[config.mk]
export PLATFORM = asap7
export DESIGN_NAME = sdr_ch3_arbiter
export DESIGN_NICKNAME = d
export VERILOG_FILES = /design/src/rtl/m72_pkg.sv /design/src/rtl/sdr_ch3_arbiter.sv
export SDC_FILE = /design/constraint.sdc
export NUM_CORES = 1
export LEC_CHECK = 0
export BUFFER_PORTS_ARGS = -buffer_cell BUFx4_ASAP7_75t_R
export CORE_MARGIN = 1
export CORE_UTILIZATION = 53
export CORNER = TC
export CTS_CLUSTER_DIAMETER = 8
export DETAILED_ROUTE_END_ITERATION = 16
export MAX_ROUTING_LAYER = M5
export PLACE_DENSITY_LB_ADDON = 0.3
export SYNTH_ARGS = -nofsm -noshare
export SYNTH_HDL_FRONTEND = slang
export SYNTH_SLANG_ARGS = --single-unit
[constraint.sdc]
# times in ps, capacitances in fF
create_clock -name clk -period 670 [get_ports clk]
set_clock_uncertainty 10 [all_clocks]
set_input_delay 33.5 -clock clk [delete_from_list [all_inputs] [get_ports clk]]
set_output_delay 33.5 -clock clk [all_outputs]
set_load 10 [all_outputs]
[src/rtl/m72_pkg.sv]
// Shared types for the SDRAM channel-3 arbiter: owner encoding (drives grant),
// FSM states and the default watchdog limit.
package m72_pkg;

  typedef enum logic [1:0] {
    OWN_NONE = 2'd0,
    OWN_ROM  = 2'd1,
    OWN_CPU  = 2'd2,
    OWN_DBG  = 2'd3
  } sdr_owner_t;

  typedef enum logic [1:0] {
    ST_IDLE  = 2'd0,
    ST_ISSUE = 2'd1,
    ST_WAIT  = 2'd2,
    ST_DONE  = 2'd3
  } arb_state_t;

  localparam int unsigned SDR_ARB_TIMEOUT_DEFAULT = 1024;

endpackage

[src/rtl/sdr_ch3_arbiter.sv]
// SDRAM channel-3 arbiter: ROM download writes, CPU reads/writes and debug
// read-back share one channel. Registered request path, one transaction in
// flight, CPU/DBG round-robin, per-requester rdy pulse and read-data register.
// Optional WAIT watchdog enabled by defining SDR_ARB_TIMEOUT_EN.
module sdr_ch3_arbiter
  import m72_pkg::*;
#(
  parameter int unsigned TIMEOUT_CYCLES = SDR_ARB_TIMEOUT_DEFAULT,
  parameter int          AW             = 24
) (
  input  logic          clk,
  input  logic          reset,
  input  logic          download_active,
  input  logic [AW:1]   rom_addr,
  input  logic [15:0]   rom_din,
  input  logic [1:0]    rom_be,
  input  logic          rom_req,
  output logic          rom_rdy,
  input  logic [AW:1]   cpu_addr,
  input  logic [15:0]   cpu_din,
  input  logic [1:0]    cpu_wr_sel,
  input  logic          cpu_req,
  output logic          cpu_rdy,
  output logic [15:0]   cpu_dout,
  input  logic [AW:1]   dbg_addr,
  input  logic          dbg_req,
  output logic          dbg_rdy,
  output logic [15:0]   dbg_dout,
  output logic [AW:1]   ch3_addr,
  output logic [15:0]   ch3_din,
  output logic [1:0]    ch3_be,
  output logic          ch3_rnw,
  output logic          ch3_req,
  input  logic          ch3_ready,
  input  logic [15:0]   ch3_dout,
  output logic [1:0]    grant,
  output logic          timeout_err
);

  arb_state_t r_state, w_next;
  sdr_owner_t r_grant, w_win;
  logic [AW:1] r_addr;
  logic [15:0] r_din, r_cpu_dout, r_dbg_dout;
  logic [1:0]  r_be;
  logic        r_rnw, r_rom_rdy, r_cpu_rdy, r_dbg_rdy;
  logic        r_last_dbg;   // 1: DBG was served last, so CPU wins a tie
  logic        w_expire, w_done_evt;

`ifdef SDR_ARB_TIMEOUT_EN
  localparam int CW = $clog2(TIMEOUT_CYCLES) + 1;
  logic [CW-1:0] r_wait_cnt;
  logic          r_timeout_err;

  // WAIT-cycle counter, cleared whenever the FSM is elsewhere
  always_ff @(posedge clk) begin
    if (reset || r_state != ST_WAIT) r_wait_cnt <= '0;
    else                             r_wait_cnt <= r_wait_cnt + 1'b1;
  end

  assign w_expire = (r_state == ST_WAIT) && (r_wait_cnt == CW'(TIMEOUT_CYCLES - 1));

  // sticky watchdog flag; a real ch3_ready on the expiry cycle takes precedence
  always_ff @(posedge clk) begin
    if (reset)                      r_timeout_err <= 1'b0;
    else if (w_expire && !ch3_ready) r_timeout_err <= 1'b1;
  end

  assign timeout_err = r_timeout_err;
`else
  // watchdog absent: WAIT waits indefinitely and the flag is tied low
  assign w_expire    = 1'b0;
  assign timeout_err = (TIMEOUT_CYCLES == 32'd0) & 1'b0;
`endif

  assign w_done_evt = (r_state == ST_WAIT) && (ch3_ready || w_expire);

  // winner selection: download locks out CPU/DBG; otherwise 2-way round-robin
  always_comb begin
    w_win = OWN_NONE;
    if (download_active) begin
      if (rom_req) w_win = OWN_ROM;
    end else if (cpu_req && (!dbg_req || r_last_dbg)) begin
      w_win = OWN_CPU;
    end else if (dbg_req) begin
      w_win = OWN_DBG;
    end
  end

  // state register
  always_ff @(posedge clk) begin
    if (reset) r_state <= ST_IDLE;
    else       r_state <= w_next;
  end

  // next-state logic
  always_comb begin
    w_next = r_state;
    case (r_state)
      ST_IDLE:  if (w_win != OWN_NONE) w_next = ST_ISSUE;
      ST_ISSUE: w_next = ST_WAIT;
      ST_WAIT:  if (w_done_evt) w_next = ST_DONE;
      ST_DONE:  w_next = ST_IDLE;
      default:  w_next = ST_IDLE;
    endcase
  end

  // FSM outputs: the SDRAM request is a single-cycle pulse in ISSUE
  always_comb begin
    ch3_req = (r_state == ST_ISSUE);
  end

  // datapath: latch winner, capture read data, pulse owner's rdy
  always_ff @(posedge clk) begin
    if (reset) begin
      r_grant    <= OWN_NONE;
      r_addr     <= '0;
      r_din      <= '0;
      r_be       <= '0;
      r_rnw      <= 1'b1;
      r_rom_rdy  <= 1'b0;
      r_cpu_rdy  <= 1'b0;
      r_dbg_rdy  <= 1'b0;
      r_cpu_dout <= '0;
      r_dbg_dout <= '0;
      r_last_dbg <= 1'b1;
    end else begin
      r_rom_rdy <= 1'b0;
      r_cpu_rdy <= 1'b0;
      r_dbg_rdy <= 1'b0;
      case (r_state)
        ST_IDLE: begin
          r_grant <= w_win;
          case (w_win)
            OWN_ROM: begin
              r_addr <= rom_addr; r_din <= rom_din; r_be <= rom_be; r_rnw <= 1'b0;
            end
            OWN_CPU: begin
              r_addr     <= cpu_addr;
              r_din      <= cpu_din;
              r_be       <= (|cpu_wr_sel) ? cpu_wr_sel : 2'b11;
              r_rnw      <= ~|cpu_wr_sel;
              r_last_dbg <= 1'b0;
            end
            OWN_DBG: begin
              r_addr <= dbg_addr; r_din <= '0; r_be <= 2'b11; r_rnw <= 1'b1;
              r_last_dbg <= 1'b1;
            end
            default: ;
          endcase
        end
        ST_WAIT: if (w_done_evt) begin
          case (r_grant)
            OWN_ROM: r_rom_rdy <= 1'b1;
            OWN_CPU: begin
              r_cpu_rdy <= 1'b1;
              if (r_rnw) r_cpu_dout <= ch3_ready ? ch3_dout : 16'hFFFF;
            end
            OWN_DBG: begin
              r_dbg_rdy <= 1'b1;
              if (r_rnw) r_dbg_dout <= ch3_ready ? ch3_dout : 16'hFFFF;
            end
            default: ;
          endcase
        end
        ST_DONE: r_grant <= OWN_NONE;
        default: ;
      endcase
    end
  end

  assign grant    = r_grant;
  assign ch3_addr = r_addr;
  assign ch3_din  = r_din;
  assign ch3_be   = r_be;
  assign ch3_rnw  = r_rnw;
  assign rom_rdy  = r_rom_rdy;
  assign cpu_rdy  = r_cpu_rdy;
  assign dbg_rdy  = r_dbg_rdy;
  assign cpu_dout = r_cpu_dout;
  assign dbg_dout = r_dbg_dout;

endmodule
==> results of run 1 <==
per-layer routing:
| layer | up-vias | share of wire (%) | wire length [microns] |
|---|---|---|---|
| M3 | 413 | 43 | 647 |
| M4 | 137 | 12 | 174 |
| M6 | 0 | 0 | 0 |
| M1 | 2048 | - | - |
| M7 | - | 0 | 0 |
| M2 | 2571 | 37 | 550 |
| M5 | 0 | 8.6 | 129 |
tightest hold or removal path: cells and delay by family:
| kind | cells | cell delay, ps |
|---|---|---|
| AND/OR/NAND/NOR | 1 | 16 |
| buffers and inverters | 1 | 22 |
| AO/OA/AOI/OAI | 1 | 24 |
area by class of cell:
type	instances	area share [%]
Multi-Input combinational cell	266	34.0
Sequential cell	83	28.7
Timing Repair Buffer	228	27.0
Inverter	107	5.62
Tap cell	78	2.70
Clock buffer	15	1.82
Clock inverter	1	0.0865
Tie cell	1	0.0519
cell families (layout without fill, tap and decap cells):
| group | after synthesis | after routing | synth area share, % |
|---|---|---|---|
| compound gates | 161 | 161 | 30.6 |
| flops | 83 | 83 | 39.4 |
| buf+inv | 144 | 351 | 14.0 |
| xor+xnor | 1 | 1 | 0.261 |
| other cells | 1 | 1 | 0.0712 |
| simple gates | 104 | 104 | 15.7 |
cells in the mapped netlist, types with 2 or more instances:
master	count
AND2x2	16
AND3x1	26
AND4x1	2
AO21x1	51
AO221x1	19
AO22x1	24
AOI211x1	9
AOI21x1	26
BUFx12f	4
BUFx2	24
BUFx3	3
BUFx4f	3
BUFx6f	3
DFFHQNx1	83
INVx1	104
INVx2	2
NAND2x1	44
NAND2x2	3
NOR2x1	4
OA211x2	28
OA21x2	2
OR2x2	3
OR5x1	2
through the flow:
stage	cell area, sq um	setup WS, ps	std cells	hold WS, ps	util [%]
floorplan	61.5	419	494	39.0	-
global placement	81.6	267	748	42.7	72.5
detailed placement	81.6	260	748	43.0	72.5
CTS	83.4	262	766	0.277	74.0
global route	84.3	225	779	0.221	74.9
finish	84.3	236	779	4.69	74.9
power groups by stage:
stage / clock, mW / combinational [mW] / sequential, mW
finish: 0.0877 / 0.174 / 0.180
global placement: 0 / 0.170 / 0.186
floorplan: 0 / 0.133 / 0.184
global route: 0.0935 / 0.180 / 0.181
CTS: 0.0888 / 0.173 / 0.180
detailed placement: 0 / 0.172 / 0.186
sequential cells by signal, indices dropped and copies added, names as in the netlist:
register / flops
ch3_rnw: 1
ch3_be: 2
ch3_addr: 24
r_state: 2
r_last_dbg: 1
dbg_rdy: 1
rom_rdy: 1
grant: 2
dbg_dout: 16
cpu_rdy: 1
cpu_dout: 16
ch3_din: 16
final timing paths:
| kind | cells past startpoint | slack (ps) | to | startpoint |
|---|---|---|---|---|
| max reg2reg | 6 | 236 | ch3_din[9] | r_state[1] |
| min | 3 | 5 | ch3_din[3] | cpu_din[3] |
| max | 6 | 236 | ch3_din[9] | r_state[1] |
| min reg2reg | 1 | 42 | dbg_dout[2] | dbg_dout[2] |
what timing repair did:
action	4_1_cts	5_1_grt
resized for setup	0	0
hold buffers	2	13
hold endpoints to repair	2	12
==> results by group, run 1 <==
Run status
  • Status: completed

Floorplanning
  • IO Pins: 213
  • Initial Utilization: 54.6%
  • Vert. Die Dim: 12.8 microns
  • Rows: 39
  • Core footprint: 113 sq um
  • Die width: 12.8 microns
  • Die area: 163 sq um

Place
  • Dpl hpwl: 1.12 mm
  • I/O Buffers: 211
  • GPL Wtd Cong: 0.594

GRT
  • Vias in the first global route: 4872
  • First-pass GRT wire length: 2.32 mm
  • Top Usage Layer GRT: M2
  • M4 Use GR: 4.71%
  • Gr usage total: 14.4%
  • Largest net degree at the start of global routing: 49
  • Gr ovfl total: 0
  • M2 usage: 24.0%
  • Routing usage on M3: 19.3%

Logic synthesis
  • Synth Instances: 494
  • Synthesized area: 61.5 sq um
  • Distinct cell type count after synthesis: 32
  • Ranking of synthesized cells by area: DFFHQNx1 (39%), INVx1 (7.4%), AO21x1 (7.3%), NAND2x1 (6.3%), OA211x2 (5.3%)
  • Post-synth ARST share: 0%
  • Mean post-synth cell area: 0.124 sq um
  • Yosys top cell area share: 39.4%
  • Top_reg_cell synth: DFFHQNx1
  • Register area share after synthesis: 39.4%
  • Synth warn: 1
  • Mapped Nets: 625
  • Synth area leader: DFFHQNx1
  • Yosys reg bits: 83

Finish
  • Most frequent cells in the layout: BUFx4 (220), INVx1 (104), DFFHQNx1 (83), AO21x1 (51), NAND2x1 (44)
  • Reg area: 24.2 sq um
  • Area Overhead vs Synth: 37.1%
  • Final net count: 827
  • Multi-input logic area: 28.6 sq um
  • Layout cell share with drive strength beyond 1: 43.1%
  • Ant diodes: 0
  • Leading cell type in the layout, fill and taps excluded: BUFx4
  • # fillers: 581

Run
  • Max-cap violation count: 0

Pwr
  • Switching pwr: 0.157 mW
  • Switch share: 35.6%
  • Peak VDD IR: 2.73 mV
  • Internal power: 0.285 mW
  • Power share of the combinational group: 39.3%
  • Leak pwr: 77.0 nW
  • Pwr/cell area: 5240 mW/mm^2
  • Pwr Total: 0.442 mW
  • Sequential Power Share: 40.8%
  • Clock Power Share: 19.8%

Route
  • Avg WL per Cell: 1.93 microns
  • ANT nets after route: 0
  • Via density: 6.64
  • DRT iter0 DRCs: 167
  • Via total after detailed routing: 5169
  • # DRC: 0
  • Drt first pass iters: 4
  • Routed wire length: 1.50 mm

CTS
  • Clk buf depth: 2
  • Post-CTS setup buffer count: 0
  • Clock Latency Late Sink: 64 ps
  • Clock sinks: 83
  • H-tree levels: 3
  • Clock Pin Slew Worst Setup and Hold Paths: 25 ps
  • CTS tree: built
  • Root Driver: BUFx4
  • CTS buffer count: 9

STA
  • Max Transition Viols Final: 0
  • Slew headroom: 22.8%
  • Fin crit period: 434 ps
  • Final TNS setup: 0 ps
  • Final Hold Fails: 0
  • Final Cycle Share: 64.8%
  • RSZ-0062 raised after global routing: false
  • Worst-margin pin slew: 247 ps
  • Setup-failing EPs final: 0
  • Fmax: 2.30 GHz

Min path
  • Hold Crit Class: in -> reg

Setup path
  • Req. time, crit path: 712 ps
  • CP max FO: 48
  • CP arrival: 477 ps
  • Delay-heaviest family, CP: compound AO/OA/AOI/OAI gates
  • Worst path cell trace: NAND2x2, AO211x2, BUFx3, AO221x1, BUFx2, AND3x1
  • Crit Path Class: reg -> reg
  • Worst Setup Start Kind: flop
  • Crit path largest cell delay: 95 ps
  • CP endpoint kind: flop
  • Worst path buffer plus inverter count: 2
  • Slowest CP cell: BUFx3
No activity file was read; power rests on OpenSTA's default activity.
==> inputs of run 2 (changes only) <==
CORE_UTILIZATION = 44   (was 53)
clock period = 360 ps   (was 670 ps; I/O delays follow)
==> run 2 against run 1 <==
Against the previous run:
- clock power is 86% higher
- worst setup slack worse by 160 ps
- total power grew 94%
- critical path depth is the same
- sequential power rose by 85%
- first-iteration DRC count fell by 5.4%
- register-to-register slack got worse by 160 ps
- critical path type unchanged
- combinational power increased by 110%
- largest cell class is now buffers
- routed wire length is 8.7% higher
- cell count up 13%
- clock-buffer cell count decreased by 1
- sequential cell count unchanged
==> results by group, run 2 (synthesis results as in run 1) <==
Pwr
  • Switching pwr: 0.302 mW
  • Clock Power Share: 19.0%
  • Switch share: 35.3%
  • Pwr/cell area: 9330 mW/mm^2
  • Internal power: 0.554 mW
  • Power share of the combinational group: 42.2%
  • Peak VDD IR: 3.83 mV
  • Sequential Power Share: 38.8%
  • Pwr Total: 0.857 mW
  • Leak pwr: 85.1 nW

Route
  • Routed wire length: 1.63 mm
  • DRT iter0 DRCs: 158
  • Avg WL per Cell: 1.85 microns
  • Via total after detailed routing: 5613
  • # DRC: 0
  • Drt first pass iters: 4
  • ANT nets after route: 0
  • Via density: 6.36

STA
  • Slew headroom: 56.6%
  • Fin crit period: 286 ps
  • Worst Setup Slack, final: 74.5 ps
  • Setup-failing EPs final: 0
  • Fmax: 3.50 GHz
  • Final Cycle Share: 79.3%
  • RSZ-0062 raised after global routing: false
  • Final Hold Fails: 0
  • Worst-margin pin slew: 139 ps
  • Max Transition Viols Final: 0
  • Final TNS setup: 0 ps

Floorplanning
  • Core footprint: 137 sq um
  • Initial Utilization: 45.0%
  • Vert. Die Dim: 13.8 microns
  • Die area: 191 sq um
  • IO Pins: 213
  • Rows: 43
  • Die width: 13.8 microns

CTS
  • Clock sinks: 83
  • Clock Latency Late Sink: 64 ps
  • H-tree levels: 3
  • Root Driver: BUFx4
  • Clk buf depth: 2
  • Clock Pin Slew Worst Setup and Hold Paths: 24 ps
  • CTS tree: built
  • CTS buffer count: 9

GRT
  • Gr ovfl total: 0
  • M2 usage: 22.2%
  • Vias in the first global route: 5596
  • Top Usage Layer GRT: M2
  • Gr usage total: 13.6%
  • First-pass GRT wire length: 2.60 mm
  • Largest net degree at the start of global routing: 44
  • M4 Use GR: 3.55%
  • Routing usage on M3: 19.8%

Finish
  • Final net count: 924
  • Finished Core Util: 67.2%
  • Ant diodes: 0
  • Area Overhead vs Synth: 49.5%
  • Most frequent cells in the layout: BUFx4 (220), BUFx2 (109), INVx1 (104), DFFHQNx1 (83), AO21x1 (51)
  • Non-Filler Instances: 883
  • Layout cell share with drive strength beyond 1: 49.9%
  • Leading cell type in the layout, fill and taps excluded: BUFx4
  • Max reg flops: 24

Setup path
  • R2R Path Start: r_last_dbg
  • Req. time, crit path: 412 ps
  • Worst Setup Start Kind: flop
  • CP endpoint kind: flop
  • Crit path largest cell delay: 81 ps
  • FF-to-FF path depth: 6
  • R2R Setup Slk: 74 ps
  • Slowest CP cell: OA211x2
  • Crit Path Class: reg -> reg
  • CP arrival: 338 ps
  • Worst R2R End: ch3_addr[23]
  • CP max FO: 43
  • Worst path cell trace: INVx1, OA211x2, AO22x1, BUFx2, OA211x2, BUFx2

Place
  • DP Worst Slack: 97.5 ps
  • I/O Buffers: 211
  • GPL Wtd Cong: 0.638
  • Dpl hpwl: 1.16 mm
  • # placed instances: 761

Run
  • Max-cap violation count: 0

Min path
  • Hold Crit Class: in -> reg
  • Worst Hold Path Cells: 5
  • Worst Hold Path EP: dbg_dout[13]
  • Worst Min Path Start: ch3_dout[13]

Run status
  • Status: completed
run 2: worst max-delay path, delay by kind of cell, from the launching register on:
kind,cells,cell delay [ps]
AO/OA/AOI/OAI,3,161
buffers and inverters,3,52
flip-flops,1,56
run 2: power by group through the flow:
stage | combinational (mW) | sequential [mW] | clock [mW]
5_1_grt | 0.374 | 0.334 | 0.172
6_report | 0.362 | 0.333 | 0.163
3_5_place_dp | 0.326 | 0.344 | 0
3_3_place_gp | 0.323 | 0.344 | 0
2_1_floorplan | 0.248 | 0.342 | 0
4_1_cts | 0.359 | 0.333 | 0.164
run 2: final cells by class:
cell class	count	area [sq um]
Inverter	107	4.74
Tie cell	1	0.0437
Timing Repair Buffer	325	30.2
Fill cell	670	44.8
Clock inverter	1	0.0729
Sequential cell	83	24.2
Tap cell	86	2.51
Clock buffer	14	1.50
Multi-Input combinational cell	266	28.6
run 2: worst max path at each step:
stage                from  slack, ps  cells past startpoint            to
2_1_floorplan    grant[0]        109                      5  dbg_dout[10]
3_5_place_dp   r_state[1]         98                      5    ch3_din[5]
6_report       r_last_dbg         74                      6  ch3_addr[23]
3_3_place_gp   r_state[1]        102                      5    ch3_din[5]
5_1_grt        r_last_dbg         67                      6  ch3_addr[23]
4_1_cts        r_last_dbg         77                      6  ch3_addr[15]
run 2: repair_timing:
action	CTS	global route
gates resized for setup	0	0
setup buffers	0	0
hold buffers	101	6
endpoints found under the hold margin	64	5
run 2: layer usage:
| layer | part of all wire, % | wire, microns |
|---|---|---|
| M2 | 37 | 601 |
| M3 | 45 | 740 |
| M4 | 10 | 168 |
| M5 | 7.4 | 121 |
| M6 | 0 | 0 |
| M7 | 0 | 0 |
run 2: stage by stage:
stage | cell area, sq um | hold slack [ps]
6_report | 91.9 | 2.19
4_1_cts | 91.4 | 0.123
3_5_place_dp | 82.5 | 43.0
2_1_floorplan | 61.5 | 23.5
3_3_place_gp | 82.5 | 42.6
5_1_grt | 91.9 | 0.114
==> inputs of run 3 (changes only) <==
ABC_AREA = 1   (was default)
CORE_UTILIZATION = 51   (was 44)
clock period = 280 ps   (was 360 ps; I/O delays follow)
==> run 3 against run 2 <==
Against the previous run:
- critical path depth is 4 higher
- combinational power is 45% higher
- synthesized cell count is 31% higher
- fmax is 3.8% higher
- die area is 1.7% higher
- sequential cell count stayed put
- worst hold slack worse by 0.39 ps
- core utilization is 15 points higher
- sequential power is 23% higher
- routed wire length is 25% higher
- design area is 23% higher
==> results by group, run 3 <==
Pwr
  • Leak pwr: 103 nW
  • Peak VDD IR: 4.98 mV
  • Pwr/cell area: 10200 mW/mm^2

Route
  • Drt first pass iters: 4
  • Via density: 6.03
  • # DRC: 0
  • Via total after detailed routing: 6878
  • Routed wire length: 2.04 mm
  • ANT nets after route: 0
  • Avg WL per Cell: 1.78 microns
  • DRT iter0 DRCs: 84

Floorplanning
  • Core footprint: 138 sq um
  • Die width: 13.9 microns
  • Initial Utilization: 52.7%
  • Die area: 194 sq um
  • IO Pins: 213
  • Rows: 43
  • Vert. Die Dim: 13.9 microns

Setup path
  • CP arrival: 319 ps
  • Crit Path Class: reg -> reg
  • CP endpoint kind: flop
  • Worst Setup Start Kind: flop
  • Req. time, crit path: 324 ps
  • Crit path largest cell delay: 67 ps
  • Worst path cell trace: OAI21x1, NOR2x1, BUFx10, AOI21x1, BUFx2, NAND2x1, BUFx2, NOR2x1, BUFx2, NOR2x1
  • CP max FO: 11
  • Slowest CP cell: DFFHQNx1

Logic synthesis
  • Synth warn: 1
  • Mapped Nets: 780
  • Mean post-synth cell area: 0.112 sq um
  • Synthesized area: 72.7 sq um
  • Register area share after synthesis: 33.3%
  • Yosys reg bits: 83
  • Commonest cells in the netlist: INVx1 (147), NAND2x1 (121), AOI21x1 (101)
  • Top_reg_cell synth: DFFHQNx1
  • Post-synth ARST share: 0%
  • Synth Instances: 649
  • Yosys top cell area share: 33.3%
  • Ranking of synthesized cells by area: DFFHQNx1 (33%), AOI21x1 (16%), NAND2x1 (15%), OAI21x1 (13%), INVx1 (8.9%)
  • Synth area leader: DFFHQNx1
  • Distinct cell type count after synthesis: 22
  • Count leader, synth: INVx1

Finish
  • Non-Filler Instances: 1141
  • Layout cell share with drive strength beyond 1: 43.3%
  • # fillers: 557
  • Final net count: 1181
  • Ant diodes: 0
  • Max reg flops: 24
  • Most frequent cells in the layout: BUFx4 (221), BUFx2 (194), INVx1 (145), NAND2x1 (120), AOI21x1 (101)
  • Reg area: 24.2 sq um
  • Area Overhead vs Synth: 55.2%
  • Multi-input logic area: 39.0 sq um
  • Leading cell type in the layout, fill and taps excluded: BUFx4

STA
  • Slew headroom: 63.9%
  • Final Hold Fails: 0
  • Max Transition Viols Final: 0
  • Final Cycle Share: 98.2%
  • Setup-failing EPs final: 0
  • Fin crit period: 275 ps
  • Fmax: 3.64 GHz
  • Worst Setup Slack, final: 4.90 ps
  • Worst-margin pin slew: 116 ps
  • Final TNS setup: 0 ps

CTS
  • CTS buffer count: 9
  • H-tree levels: 3
  • Clock Pin Slew Worst Setup and Hold Paths: 29 ps
  • Clock Latency Late Sink: 65 ps
  • Clock sinks: 83
  • Clk buf depth: 2
  • Root Driver: BUFx4
  • CTS tree: built

Place
  • Dpl hpwl: 1.35 mm
  • I/O Buffers: 211
  • DP Worst Slack: 12.3 ps
  • GPL Wtd Cong: 0.621
  • # placed instances: 928

GRT
  • First-pass GRT wire length: 3.18 mm
  • Vias in the first global route: 6812
  • Largest net degree at the start of global routing: 33
  • Gr usage total: 16.6%
  • Gr ovfl total: 0

Run
  • Max-cap violation count: 0

Min path
  • Hold Crit Class: in -> reg

Run status
  • Status: completed
-- run 3: cell type report --
class	count	share of cell area, %
repair buffers	426	34.0
flip-flops and latches	83	21.5
clock buffers	9	0.815
tie cells	1	0.0388
clock inverters	7	1.02
inverters	149	5.90
well taps	86	2.22
multi-input cells	380	34.6
-- run 3: logic make-up (layout without fill, tap and decap cells) --
logic type,count (synthesis),count (layout),synth area share (%)
buffers and inverters,185,591,13.0
and+or+nand+nor,191,191,23.2
DFF,83,83,33.3
AOI/OAI and AO/OA,188,188,30.2
xor gates and xnor gates,1,1,0.221
other,1,1,0.0602
-- run 3: critical path, delay by kind of cell (launching register included) --
family | cells | cell delay [ps]
flops | 1 | 67
simple gates | 4 | 54
buf+inv | 4 | 98
compound gates | 2 | 30
-- run 3: final timing paths --
path	slack, ps	to	startpoint	depth (start not counted)
hold / removal	2	cpu_dout[6]	ch3_dout[6]	6
setup reg to reg	5	ch3_addr[12]	r_last_dbg	10
setup / recovery	5	ch3_addr[12]	r_last_dbg	10
hold reg to reg	42	cpu_dout[14]	cpu_dout[14]	1
-- run 3: power breakdown --
part	switching [mW]	internal, mW	total (mW)
Clock	0.143	0.0746	0.217
Sequential	0.0125	0.397	0.410
Combinational	0.315	0.211	0.526
Total	0.470	0.683	1.15
-- run 3: timing repair --
item / CTS / global route
setup buffers: 0 / 2
endpoints found under the hold margin: 77 / 4
hold buffers: 190 / 4
resized for setup: 0 / 3
endpoints found under the setup margin: 0 / 38
-- run 3: routing by layer --
metal | routed length (microns) | vias to the layer above | share of wire (%) | GRT usage [%]
M7 | 0 | - | 0 | -
M6 | 0 | 0 | 0 | -
M5 | 155 | 0 | 7.6 | 6.36
M4 | 224 | 154 | 11 | 4.74
M3 | 1020 | 475 | 50 | 27.0
M2 | 631 | 3487 | 31 | 24.1
M1 | - | 2762 | - | -
-- run 3: through the flow --
| step | area (sq um) | util, % | total power, mW | hold WS [ps] |
|---|---|---|---|---|
| after detailed placement | 96.1 | 69.7 | 0.884 | 43.0 |
| after floorplan | 72.7 | - | 0.753 | 26.3 |
| final | 113 | 81.7 | 1.15 | 1.80 |
| after CTS | 112 | 81.2 | 1.14 | -1.66 |
| after global routing | 113 | 81.7 | 1.19 | 0.0890 |
| after global placement | 96.1 | 69.7 | 0.880 | 42.9 |
